### src/rtl/window_spill_fill_if.sv
// Bundle between the register-window spill/fill engine and its CPU-side environment:
// window pointer register, windowed register file and data memory.
interface window_spill_fill_if #(
    parameter int DATA_W = 8,
    parameter int ADDR_W = 10
);
    logic              call;
    logic              ret;
    logic [1:0]        cwp;
    logic              cwp_ld;
    logic [1:0]        cwp_next;
    logic              stall;
    logic [1:0]        rf_win;
    logic [2:0]        rf_idx;
    logic [DATA_W-1:0] rf_rdata;
    logic              rf_we;
    logic [DATA_W-1:0] rf_wdata;
    logic [ADDR_W-1:0] mem_addr;
    logic              mem_we;
    logic [DATA_W-1:0] mem_wdata;
    logic [DATA_W-1:0] mem_rdata;
    logic              err;

    modport master (
        output call, ret, cwp, rf_rdata, mem_rdata,
        input  cwp_ld, cwp_next, stall, rf_win, rf_idx, rf_we, rf_wdata,
               mem_addr, mem_we, mem_wdata, err
    );

    modport slave (
        input  call, ret, cwp, rf_rdata, mem_rdata,
        output cwp_ld, cwp_next, stall, rf_win, rf_idx, rf_we, rf_wdata,
               mem_addr, mem_we, mem_wdata, err
    );
endinterface

### src/rtl/window_spill_fill.sv
// Register-window overflow/underflow engine: spills a live frame to memory on a call into
// an occupied window, fills it back on a return into a spilled one, and owns the CWP load.
module window_spill_fill #(
    parameter int              DATA_W      = 8,
    parameter int              ADDR_W      = 10,
    parameter logic [ADDR_W-1:0] SPILL_BASE = 10'h380,
    parameter int              SPILL_DEPTH = 16
) (
    input  logic              clk,
    input  logic              rst,
    window_spill_fill_if.slave bus
);
    localparam int S_W = $clog2(SPILL_DEPTH + 1);
    localparam logic [S_W-1:0] DEPTH_S = S_W'(SPILL_DEPTH);

    typedef enum logic [1:0] {IDLE, SPILL, FILL, COMMIT} state_t;

    state_t         state_q, state_d;
    logic [2:0]     r_q, r_d;
    logic [S_W-1:0] s_q, s_d;
    logic [2:0]     idx_q, idx_d;
    logic [1:0]     t_q, t_d;

    logic           cwp_ld, stall, rf_we, mem_we, err, in_xfer;
    logic [1:0]     cwp_next;
    logic [S_W-1:0] s_sel;
    logic [ADDR_W-1:0] xfer_addr;

    // A fill reads back the topmost saved frame, one below the next free spill slot.
    assign s_sel     = (state_q == FILL) ? s_q - S_W'(1) : s_q;
    assign xfer_addr = SPILL_BASE + ADDR_W'({s_sel, 3'b000}) + ADDR_W'(idx_q);
    assign in_xfer   = (state_q == SPILL) || (state_q == FILL);

    always_ff @(posedge clk or negedge rst) begin
        if (!rst) begin
            state_q <= IDLE;
            r_q     <= 3'd1;
            s_q     <= '0;
            idx_q   <= '0;
            t_q     <= '0;
        end else begin
            state_q <= state_d;
            r_q     <= r_d;
            s_q     <= s_d;
            idx_q   <= idx_d;
            t_q     <= t_d;
        end
    end

    always_comb begin
        state_d  = state_q;
        r_d      = r_q;
        s_d      = s_q;
        idx_d    = idx_q;
        t_d      = t_q;
        cwp_ld   = 1'b0;
        cwp_next = 2'd0;
        stall    = 1'b0;
        rf_we    = 1'b0;
        mem_we   = 1'b0;
        err      = 1'b0;
        unique case (state_q)
            IDLE: begin
                if (bus.call && bus.ret) begin
                    err = 1'b1;
                end else if (bus.call) begin
                    if (r_q != 3'd4) begin
                        cwp_ld   = 1'b1;
                        cwp_next = bus.cwp + 2'd1;
                        r_d      = r_q + 3'd1;
                    end else if (s_q != DEPTH_S) begin
                        stall   = 1'b1;
                        state_d = SPILL;
                        t_d     = bus.cwp + 2'd1;
                        idx_d   = 3'd0;
                    end else begin
                        err = 1'b1;
                    end
                end else if (bus.ret) begin
                    if (r_q != 3'd1) begin
                        cwp_ld   = 1'b1;
                        cwp_next = bus.cwp - 2'd1;
                        r_d      = r_q - 3'd1;
                    end else if (s_q != '0) begin
                        stall   = 1'b1;
                        state_d = FILL;
                        t_d     = bus.cwp - 2'd1;
                        idx_d   = 3'd0;
                    end else begin
                        err = 1'b1;
                    end
                end
            end
            SPILL: begin
                stall  = 1'b1;
                mem_we = 1'b1;
                idx_d  = idx_q + 3'd1;
                if (idx_q == 3'd7) begin
                    s_d     = s_q + S_W'(1);
                    state_d = COMMIT;
                end
            end
            FILL: begin
                stall = 1'b1;
                rf_we = 1'b1;
                idx_d = idx_q + 3'd1;
                if (idx_q == 3'd7) begin
                    s_d     = s_q - S_W'(1);
                    state_d = COMMIT;
                end
            end
            COMMIT: begin
                cwp_ld   = 1'b1;
                cwp_next = t_q;
                state_d  = IDLE;
            end
            default: state_d = IDLE;
        endcase
    end

    // Every output is forced low while reset is asserted, even the IDLE combinational paths.
    assign bus.cwp_ld    = rst && cwp_ld;
    assign bus.cwp_next  = rst ? cwp_next : 2'd0;
    assign bus.stall     = rst && stall;
    assign bus.err       = rst && err;
    assign bus.rf_win    = (rst && in_xfer) ? t_q : 2'd0;
    assign bus.rf_idx    = (rst && in_xfer) ? idx_q : 3'd0;
    assign bus.mem_addr  = (rst && in_xfer) ? xfer_addr : {ADDR_W{1'b0}};
    assign bus.rf_we     = rst && rf_we;
    assign bus.rf_wdata  = (rst && rf_we) ? bus.mem_rdata : {DATA_W{1'b0}};
    assign bus.mem_we    = rst && mem_we;
    assign bus.mem_wdata = (rst && mem_we) ? bus.rf_rdata : {DATA_W{1'b0}};
endmodule

### src/flat_wrapper.sv
// flat-port wrapper written by rule: the top's interface ports become plain ports
module window_spill_fill_flat 
#(
    parameter int              DATA_W      = 8,
    parameter int              ADDR_W      = 10,
    parameter logic [ADDR_W-1:0] SPILL_BASE = 10'h380,
    parameter int              SPILL_DEPTH = 16
)
  (clk, rst, bus_call, bus_ret, bus_cwp, bus_rf_rdata, bus_mem_rdata, bus_cwp_ld, bus_cwp_next, bus_stall, bus_rf_win, bus_rf_idx, bus_rf_we, bus_rf_wdata, bus_mem_addr, bus_mem_we, bus_mem_wdata, bus_err);
  window_spill_fill_if #(.DATA_W(DATA_W), .ADDR_W(ADDR_W)) bus_i ();
  input  logic clk;
  input  logic rst;
  input wire logic [$bits(bus_i.call)-1:0] bus_call;
  input wire logic [$bits(bus_i.ret)-1:0] bus_ret;
  input wire logic [$bits(bus_i.cwp)-1:0] bus_cwp;
  input wire logic [$bits(bus_i.rf_rdata)-1:0] bus_rf_rdata;
  input wire logic [$bits(bus_i.mem_rdata)-1:0] bus_mem_rdata;
  output wire logic [$bits(bus_i.cwp_ld)-1:0] bus_cwp_ld;
  output wire logic [$bits(bus_i.cwp_next)-1:0] bus_cwp_next;
  output wire logic [$bits(bus_i.stall)-1:0] bus_stall;
  output wire logic [$bits(bus_i.rf_win)-1:0] bus_rf_win;
  output wire logic [$bits(bus_i.rf_idx)-1:0] bus_rf_idx;
  output wire logic [$bits(bus_i.rf_we)-1:0] bus_rf_we;
  output wire logic [$bits(bus_i.rf_wdata)-1:0] bus_rf_wdata;
  output wire logic [$bits(bus_i.mem_addr)-1:0] bus_mem_addr;
  output wire logic [$bits(bus_i.mem_we)-1:0] bus_mem_we;
  output wire logic [$bits(bus_i.mem_wdata)-1:0] bus_mem_wdata;
  output wire logic [$bits(bus_i.err)-1:0] bus_err;
  assign bus_i.call = bus_call;
  assign bus_i.ret = bus_ret;
  assign bus_i.cwp = bus_cwp;
  assign bus_i.rf_rdata = bus_rf_rdata;
  assign bus_i.mem_rdata = bus_mem_rdata;
  assign bus_cwp_ld = bus_i.cwp_ld;
  assign bus_cwp_next = bus_i.cwp_next;
  assign bus_stall = bus_i.stall;
  assign bus_rf_win = bus_i.rf_win;
  assign bus_rf_idx = bus_i.rf_idx;
  assign bus_rf_we = bus_i.rf_we;
  assign bus_rf_wdata = bus_i.rf_wdata;
  assign bus_mem_addr = bus_i.mem_addr;
  assign bus_mem_we = bus_i.mem_we;
  assign bus_mem_wdata = bus_i.mem_wdata;
  assign bus_err = bus_i.err;
  window_spill_fill #(.DATA_W(DATA_W), .ADDR_W(ADDR_W), .SPILL_BASE(SPILL_BASE), .SPILL_DEPTH(SPILL_DEPTH)) u_core (.clk(clk), .rst(rst), .bus(bus_i));
endmodule
### config.mk
export PLATFORM = ihp-sg13g2
export DESIGN_NAME = window_spill_fill_flat
export DESIGN_NICKNAME = d
export VERILOG_FILES = /design/src/rtl/window_spill_fill_if.sv /design/src/rtl/window_spill_fill.sv /design/src/flat_wrapper.sv
export SDC_FILE = /design/constraint.sdc
export NUM_CORES = 1
export LEC_CHECK = 0
export BUFFER_PORTS_ARGS = -buffer_cell sg13g2_buf_2
export CAP_MARGIN = 10
export CORE_UTILIZATION = 44
export CTS_CLUSTER_DIAMETER = 150
export DETAILED_ROUTE_END_ITERATION = 6
export PLACE_DENSITY = 0.78
export RECOVER_POWER = 100
export SETUP_SLACK_MARGIN = 0.5
export SLEW_MARGIN = 40
export SYNTH_ARGS = -nofsm -noshare
export SYNTH_HDL_FRONTEND = slang
export SYNTH_SLANG_ARGS = --single-unit
export TNS_END_PERCENT = 100
### constraint.sdc
create_clock -name clk -period 2.8 [get_ports clk]
set_input_delay 0.56 -clock clk [delete_from_list [all_inputs] [get_ports clk]]
set_output_delay 0.56 -clock clk [all_outputs]
set_load 0.01 [all_outputs]
# [Word-level counts from Yosys, hierarchy flattened]
# Index checks and enable logic that the tools add are counted.
[classes] n_addsub=9 n_eq_ne=20 n_mux=67 bitwise=1 n_reduce_logical=21
[ops] op="$mux 2" count=21
[ops] op="$mux 3" count=12
[ops] op="$mux 1" count=22
[ops] op="$reduce_and 7->1" count=3
[ops] op="$mux 8" count=2
[ops] op="$mux 5" count=3
[ops] op="$ne 3x3->1 const B" count=4
[ops] op="$add 10x3->10" count=1
[ops] op="$add 8x9->10 const A" count=1
[ops] op="$mux 10" count=1
[ops] op="$ne 2x2->1 const B" count=5
[ops] op="$pmux 5 s2" count=1
[ops] op="$reduce_bool 2->1" count=5
[ops] op="$logic_and 1x1->1" count=7
[ops] op="$add 3x1->3 const B" count=2
[ops] op="$ne 2x1->1 const B" count=3
[ops] op="$ne 3x2->1 const B" count=2
[ops] op="$pmux 2 s3" count=1
[ops] op="$pmux 3 s2" count=1
[ops] op="$add 5x1->5 const B" count=1
[ops] op="$ne 5x5->1 const B" count=1
[ops] op="$reduce_and 5->1" count=1
[ops] op="$reduce_bool 5->1" count=1
[ops] op="$sub 5x1->5 const B" count=1
[ops] op="14 further kinds" count=16
[totals] ff_bits=15 out_inout_bits=38

# [Longest topological paths before layout]
# Gate-level depths: netlist of the first run.
[logic_depth] word_depth=8 mapped_depth=6 depth_no_buf=4

# [Worst setup path before layout of the first run]
# Ideal clock, no wire load.
[synth_timing] path_type="in2out" start="in bus_call" end="out bus_stall" t_arrival_ns=1.180 t_required_ns=2.240 slack_ns=1.060 path_stages=5 cell_sequence="buf_16 > nor2b_2 > a22oi_1 > or3_2 > a21oi_1"
[synth_via] elab_chain_len=4 elab_cells_between_ends=5 classes_between="mux (3); reduce/logical (2)"
[synth_lines] item="from (decl)" line="flat_wrapper.sv:13" text="input wire logic [$bits(bus_i.call)-1:0] bus_call;"
[synth_lines] item="$mux 1 or $logic_and 1x1->1 (tied branches)" line="window_spill_fill.sv:66, window_spill_fill.sv:64"
[synth_lines] item="$mux 1 (*)" line="window_spill_fill.sv:64" text="if (bus.call && bus.ret) begin"
[synth_lines] item="$pmux 1 s2 (*)" line="window_spill_fill.sv:62" text="unique case (state_q)"
[synth_lines] item="$logic_and 1x1->1 (*)" line="window_spill_fill.sv:124" text="assign bus.stall = rst && stall;"
[synth_lines] item="to (decl)" line="flat_wrapper.sv:20" text="output wire logic [$bits(bus_i.stall)-1:0] bus_stall;"
# Mark *: on every way between the ends. The rest lies on a longest branch, timed or not.

# [Worst setup path in the final report of the first run]
# Same ends and word-level chain as after synthesis.

==> metrics, run 1 <==
Pwr Total=between 1 and 1.5 mW; drt first pass iters=4; Post-Syn Instances=between 150 and 200; share of layout cells above drive strength 1=14.35%; # Taps=0; part of the cycle the worst path needs=79.42%; largest net degree at the start of global routing=9; Die Y=106.3 µm; post-place setup slack=710.6 ps; DRT Metal2 WL=2571 µm; initial antenna violation count=0; top_reg_cell synth=dfrbpq_1; Worst Setup EP=bus_stall; Initial Util=46.32%; endpoints failing hold=0; VDD IR-drop max=slightly below 3 mV; max_cap viols=0; worst setup margin=576.2 ps; max-fanout violation count=0; Worst Skew=7.441 ps; area share of and/or/nand/nor cells after synthesis=34.12%; setup violation total in the final timing report=0; CP Capture Type=output pin; R2R cell count=4; XOR/XNOR Fraction of Synth Area=under 10%; most frequent cells after synthesis=and2_1, a21oi_1, dfrbpq_1; multiplexer share of the synthesized area=under 10%; global-route usage over all layers=6.675%; unrepaired setup endpoints after global routing=no; clock slew at reported path FFs=30 ps; status=completed; Slew @ Worst Pin=459.3 ps; P_sw=0.3896 mW; Num CTS Buffers=5; Int Pwr=0.7033 mW; sequential power share=between 40% and 50%; Metal4 WL=63 µm; Hold Worst Slack=315.4 ps; FP Rows=18; Critical Path Source=bus_call; clk root buf=buf_4; unique cell type count in the Yosys netlist=33; port bufs=59; Die W=106.3 µm; DP HPWL=4172 µm; # clock sinks=15; number of DRC markers in iteration 0=38; worst skew pair latency=180 ps; switching part of the total power=between 30% and 40%; Pleak=between 100 and 150 nW; hold crit path type=reg2reg; gr ovfl total=0; CTS max path bufs=2; Clk pwr share=10.8%; Synth Net Count=182; Area Overhead vs Synth=20.42%; R2R setup slack=1490 ps; top-count cell post-synth=and2_1; most frequent cell on the critical path=buf_1; slowest stage cell, crit path=nor2b_1; register bit total from synthesis=15; worst min-delay path startpoint=u_core.s_q[3]; Synth area leader=dfrbpq_1; Critical Path AT=1660 ps; TritonCTS clock tree=done; WP data required=2240 ps; DRC viols=0; Worst Path Buf+Inv=3; cts hold-fix bufs=0; Compound-Gate Fraction of Synth Area=between 10 and 15%; Peak Freq=0.4497 GHz; reg-to-reg endpoint=u_core.t_q[0]; top post-synthesis cells by area=dfrbpq_1, and2_1, a21oi_1; Mapped Area=~0.0022 mm²; Worst R2R Start=u_core.r_q[2]; combinational share of power=42.7%; largest family of logic cells by synthesized area=simple AND/OR/NAND/NOR gates; total number of vias=1263; critical path class=in2out; Via density=5.664; diode count=0; synth warn=1; I/O pin total=60; Power Density=405.4 mW/mm²; number of global-route vias before repair=1345; Synth top area share=approximately a third; CP delay by family, top=simple AND/OR/NAND/NOR gates; post-cts sizing count=0; clock period minus worst slack=2224 ps; Post-CTS Setup Repair Bufs=0; fin. max-slew vios=0; critical path depth=7; wire length per cell=22.61 µm; Relative slew margins=between 80 and 90%; type of origin of the critical path=input pin; H-tree levels=2; die area=0.01131 mm²; first-pass GRT wire length=8460 µm; crit-path cells=buf_1 > buf_1 > nor2b_1 > a22oi_1 > or3_2 > a21oi_1 > buf_1; worst-path maximum fanout=6; Layout Nets=between 200 and 250; remaining antenna violation count=0; WL Metal3=2407 µm; Placer Congestion=a little under 0.6; Routed WL=5042 µm; core area=around 0.0048 mm²; sequential area share after synthesis=between 30% and 40%; CP peak stage delay=230 ps; syn_area_per_cell=roughly 14 µm²; Final TNS setup=0 ps
## worst register-to-register path, stage by stage (launching register included)
cell      delay (ps)
dfrbpq_1         250
and2_1           130
a22oi_1          130
nor4_1           430
mux2_1           250
## logic make-up (layout without fill, tap and decap cells)
group / count (synthesis) / in the layout
simple gates: 79 / 79
buf+inv: 17 / 80
mux: 4 / 4
xor+xnor: 13 / 13
flops: 15 / 15
compound gates: 32 / 32
## cells in the final DEF (no fill, tap or decap), types with 2 or more instances in the layout
master / n
a21o_1: 2
nor3_1: 3
mux2_2: 2
nor4_1: 4
nand3b_1: 3
buf_4: 5
o21ai_1: 7
nand2_1: 11
inv_1: 6
dfrbpq_1: 15
mux2_1: 2
nor2b_1: 4
xnor2_1: 7
buf_1: 49
or3_1: 2
nand2b_1: 3
a22oi_1: 6
nand3_1: 4
or3_2: 2
xor2_1: 6
and2_1: 23
a21oi_1: 17
or4_1: 2
or2_1: 3
buf_2: 20
nor2_1: 10
## power by group through the flow
stage / Combinational [mW] / Sequential (mW) / Clock (mW)
after floorplan: 0.378 / 0.475 / 0
after global placement: 0.490 / 0.510 / 0
after detailed placement: 0.496 / 0.510 / 0
after CTS: 0.498 / 0.508 / 0.121
after global routing: 0.528 / 0.523 / 0.131
final: 0.467 / 0.508 / 0.118
## area by class of cell
type                       instances  area (µm²)
clock buffer                       5       72.58
clock inverter                     1       5.443
fill                             309        2137
inverter                           5       27.22
multi-input combinational        128        1319
sequential                        15       734.8
timing repair buffer              69       537.1
## stage by stage
step / cell area (µm²) / util, % / std cells
after floorplan: 2239 / - / 160
after global placement: 2707 / 56.01 / 217
after detailed placement: 2707 / 56.01 / 217
after CTS: 2785 / 57.62 / 223
after global routing: 2696 / 55.78 / 223
final: 2696 / 55.78 / 223
## registers in the layout (all words and copies together) (netlist names)
signal / flops
u_core.s_q: 5
u_core.r_q: 3
u_core.idx_q: 3
u_core.t_q: 2
u_core.state_q: 2
## how the worst min path moves through the flow
stage / endpoint / slack, ps / cells after the start
3_5_place_dp: u_core.s_q[3] / 300 / 1
5_1_grt: u_core.s_q[3] / 340 / 1
6_report: u_core.s_q[3] / 320 / 1
3_3_place_gp: u_core.s_q[3] / 300 / 1
2_1_floorplan: u_core.s_q[3] / 280 / 1
4_1_cts: u_core.s_q[3] / 310 / 1
## layer usage
layer / global-route usage, % / share of wire [%]
Metal2: 16.33 / 51
Metal3: 10.98 / 48
Metal4: 0 / 1.2
Metal5: 0 / 0
Power figures use the tool's default switching activity.
==> run 2, diff against run 1 <==
ABC_AREA = 1   (was default)
PLACE_DENSITY = 0.79   (was 0.78)
clock period = 2.2 ns   (was 2.8 ns; I/O delays follow)
==> run 2 against run 1 <==
Compared with the run above:
- critical path depth increased by 2
- global-route usage about the same
- register-to-register slack got worse by 560 ps
- count of clock-buffer cells in the layout unchanged
- hold slack got worse by 12 ps
- sequential share of layout area decreased by 0.67 points
- area after synthesis decreased by 1.6%
- critical endpoint is now bus_cwp_next[0]
- highest routed layer unchanged
==> metrics, run 2 <==
Int Pwr=0.9462 mW (+35%); syn_area_per_cell=12.10 µm² (-14%); Biggest register=u_core.s_q; area of the multi-input gates=0.001270 mm² (-3.7%); part of the cycle the worst path needs=a little over four fifths; DRC viols=0 (unchanged); critical path class=in2out; port bufs=59 (unchanged); Routed WL=5335 µm (+5.8%); Area Overhead vs Synth=26.11%; R2R setup slack=930 ps (-560 ps); top_reg_cell synth=dfrbpq_1; crit-path cells=buf_1 > inv_1 > nand2_1 > nand2_2 > nand2_1 > nor2_1 > a21oi_1 > nor2_1 > buf_1; Synth top area share=33.36% (+0.54 points); drt first pass iters=4 (unchanged); unrepaired setup endpoints after global routing=yes; Peak Freq=around 0.54 GHz; share of layout cells above drive strength 1=15.63% (+1.3 points); initial antenna violation count=0 (unchanged); Die Y=105.8 µm (-0.55%); Worst Skew=3.495 ps (-3.947 ps); endpoints failing hold=0 (unchanged); register bit total from synthesis=15 (unchanged); Die W=105.8 µm (-0.55%); DP HPWL=4145 µm (-0.65%); TritonCTS clock tree=done; Initial Util=46.19% (-0.13 points); top-count cell post-synth=nand2_1; die area=0.01118 mm² (-1.1%); top post-synthesis cells by area=dfrbpq_1, nand2_1, nor2b_1; remaining antenna violation count=0 (unchanged); unique cell type count in the Yosys netlist=24 (-27%); gr ovfl total=0 (unchanged); Placer Congestion=0.5740 (-2.3%); combinational share of power=47.5% (+4.8 points); max_cap viols=0 (unchanged); Synth Net Count=204 (+12%); Pwr Total=1.548 mW (+42%); commonest non-fill, non-tap cells in the layout=buf_1, nand2_1, buf_2; # clock sinks=15 (unchanged); Cell Count, Final, Fillers Out=256 (+15%); CP Capture Type=output pin; synth warn=1 (unchanged); Slew @ Worst Pin=352.4 ps (-107.0 ps); fin. max-slew vios=0 (unchanged); register area=738.5 µm² (+0.49%); WP data required=1760 ps (-480 ps); # Taps=0 (unchanged); Num CTS Buffers=5 (unchanged); total number of vias=1371 (+8.6%); sequential power share=42.5% (-4.0 points); Power Density=557.4 mW/mm² (+37%); CP peak stage delay=170 ps (-60 ps); status=completed; Final TNS setup=0 ps (unchanged); clk root buf=buf_4; Post-Syn Instances=182 (+14%); Critical Path AT=1400 ps (-260 ps); wire length per cell=20.84 µm (-7.8%); type of origin of the critical path=input pin; setup violation total in the final timing report=0 (unchanged); Clk pwr share=10.0% (-0.8 points); Fillers=312 (+0.97%); first-pass GRT wire length=8107 µm (-4.2%); CTS max path bufs=2 (unchanged); max-fanout violation count=0 (unchanged); Mapped Area=0.002203 mm² (-1.6%); H-tree levels=2 (unchanged); Layout Nets=279 (+13%); hold crit path type=reg2reg; global-route usage over all layers=6.693% (+0.018 points); worst skew pair latency=180 ps (about the same); sequential area share after synthesis=33.36% (+0.54 points); worst-path maximum fanout=8 (+2); max FFs per register=5 (unchanged); clock period minus worst slack=1842 ps; Pleak=130.6 nW (-7.3%); Relative slew margins=85.95% (+4.3 points); placed cell count=240 (+11%); FP Rows=18 (unchanged); diode count=0 (unchanged); cts hold-fix bufs=0 (unchanged); Hold Worst Slack=303.8 ps (-11.62 ps); most frequent cells after synthesis=nand2_1, nor2b_1, dfrbpq_1, inv_1, nor2_1; number of DRC markers in iteration 0=78 (+110%); slowest stage cell, crit path=inv_1; Via density=5.355 (-5.4%); I/O pin total=60 (unchanged); VDD IR-drop max=7.345 mV (+150%); biggest regs=u_core.s_q: 5 flops, u_core.idx_q: 3 flops, u_core.r_q: 3 flops; clock slew at reported path FFs=40 ps (about the same); commonest non-fill, non-tap cell in the layout=buf_1; P_sw=0.6020 mW (+55%); number of global-route vias before repair=1353 (+0.59%); largest net degree at the start of global routing=9 (unchanged); core area=0.004768 mm² (-1.4%); switching part of the total power=38.88% (+3.2 points); Synth area leader=dfrbpq_1
## run 2: cell types whose count changed after synthesis, sizes merged, moves of 5 or more
cell	change
a21oi	-5
a22oi	-6
and2	-21
buf	-7
inv	+15
nand2	+29
nand3	+6
nor2	+9
nor2b	+17
o21ai	+6
## run 2: metal layers
metal   track usage, %  routed length (µm)
Metal2           16.59                2917
Metal3           10.86                2329
Metal4               0                  88
Metal5               0                   0
## run 2: cell type report
class / count / share of cell area [%]
clock buffers: 5 / 2.613
clock inverters: 1 / 0.1960
inverters: 20 / 4.246
multi-input cells: 142 / 45.72
flip-flops and latches: 15 / 26.58
repair buffers: 73 / 20.64
## run 2: timing repair
action / CTS / global route
setup buffers: 2 / 8
setup endpoints to repair: 9 / 17
pin swaps: 1 / 3
gates resized for setup: 0 / 5
## run 2: final timing paths
path	start	to	cells after the start
max	bus_call	bus_cwp_next[0]	9
min	u_core.r_q[2]	u_core.r_q[2]	1
max reg2reg	u_core.s_q[1]	u_core.idx_q[1]	6
min reg2reg	u_core.r_q[2]	u_core.r_q[2]	1
max in group asynchronous	rst	u_core.s_q[2]	2
min in group asynchronous	rst	u_core.t_q[0]	1
## run 2: critical path: cells and delay by family
family / cells / cell delay (ps)
AOI/OAI and AO/OA: 1 / 50
buffers and inverters: 3 / 380
and+or+nand+nor: 5 / 520
## run 2: through the flow
step / utilization, % / area [µm²] / worst slack (ps)
6_report: 58.26 / 2778 / 358.2
5_1_grt: 58.26 / 2778 / 245.2
4_1_cts: 59.21 / 2823 / 503.6
3_5_place_dp: 57.27 / 2731 / 504.1
3_3_place_gp: 57.27 / 2731 / 532.8
2_1_floorplan: - / 2203 / 774.1
## run 2: kinds of logic (layout without fill, tap and decap cells)
family	after synthesis	in the layout	share of synthesized area, %
AOI/OAI and AO/OA	26	26	10.87
DFF	15	15	33.36
buffers and inverters	25	99	7.166
and+or+nand+nor	105	105	41.35
xor gates and xnor gates	11	11	7.249
## run 2: power by group through the flow
stage	combinational (mW)	clock, mW	sequential (mW)
2_1_floorplan	0.529	0	0.637
3_3_place_gp	0.739	0	0.655
3_5_place_dp	0.751	0	0.658
4_1_cts	0.765	0.158	0.654
5_1_grt	0.827	0.170	0.668
6_report	0.735	0.156	0.658
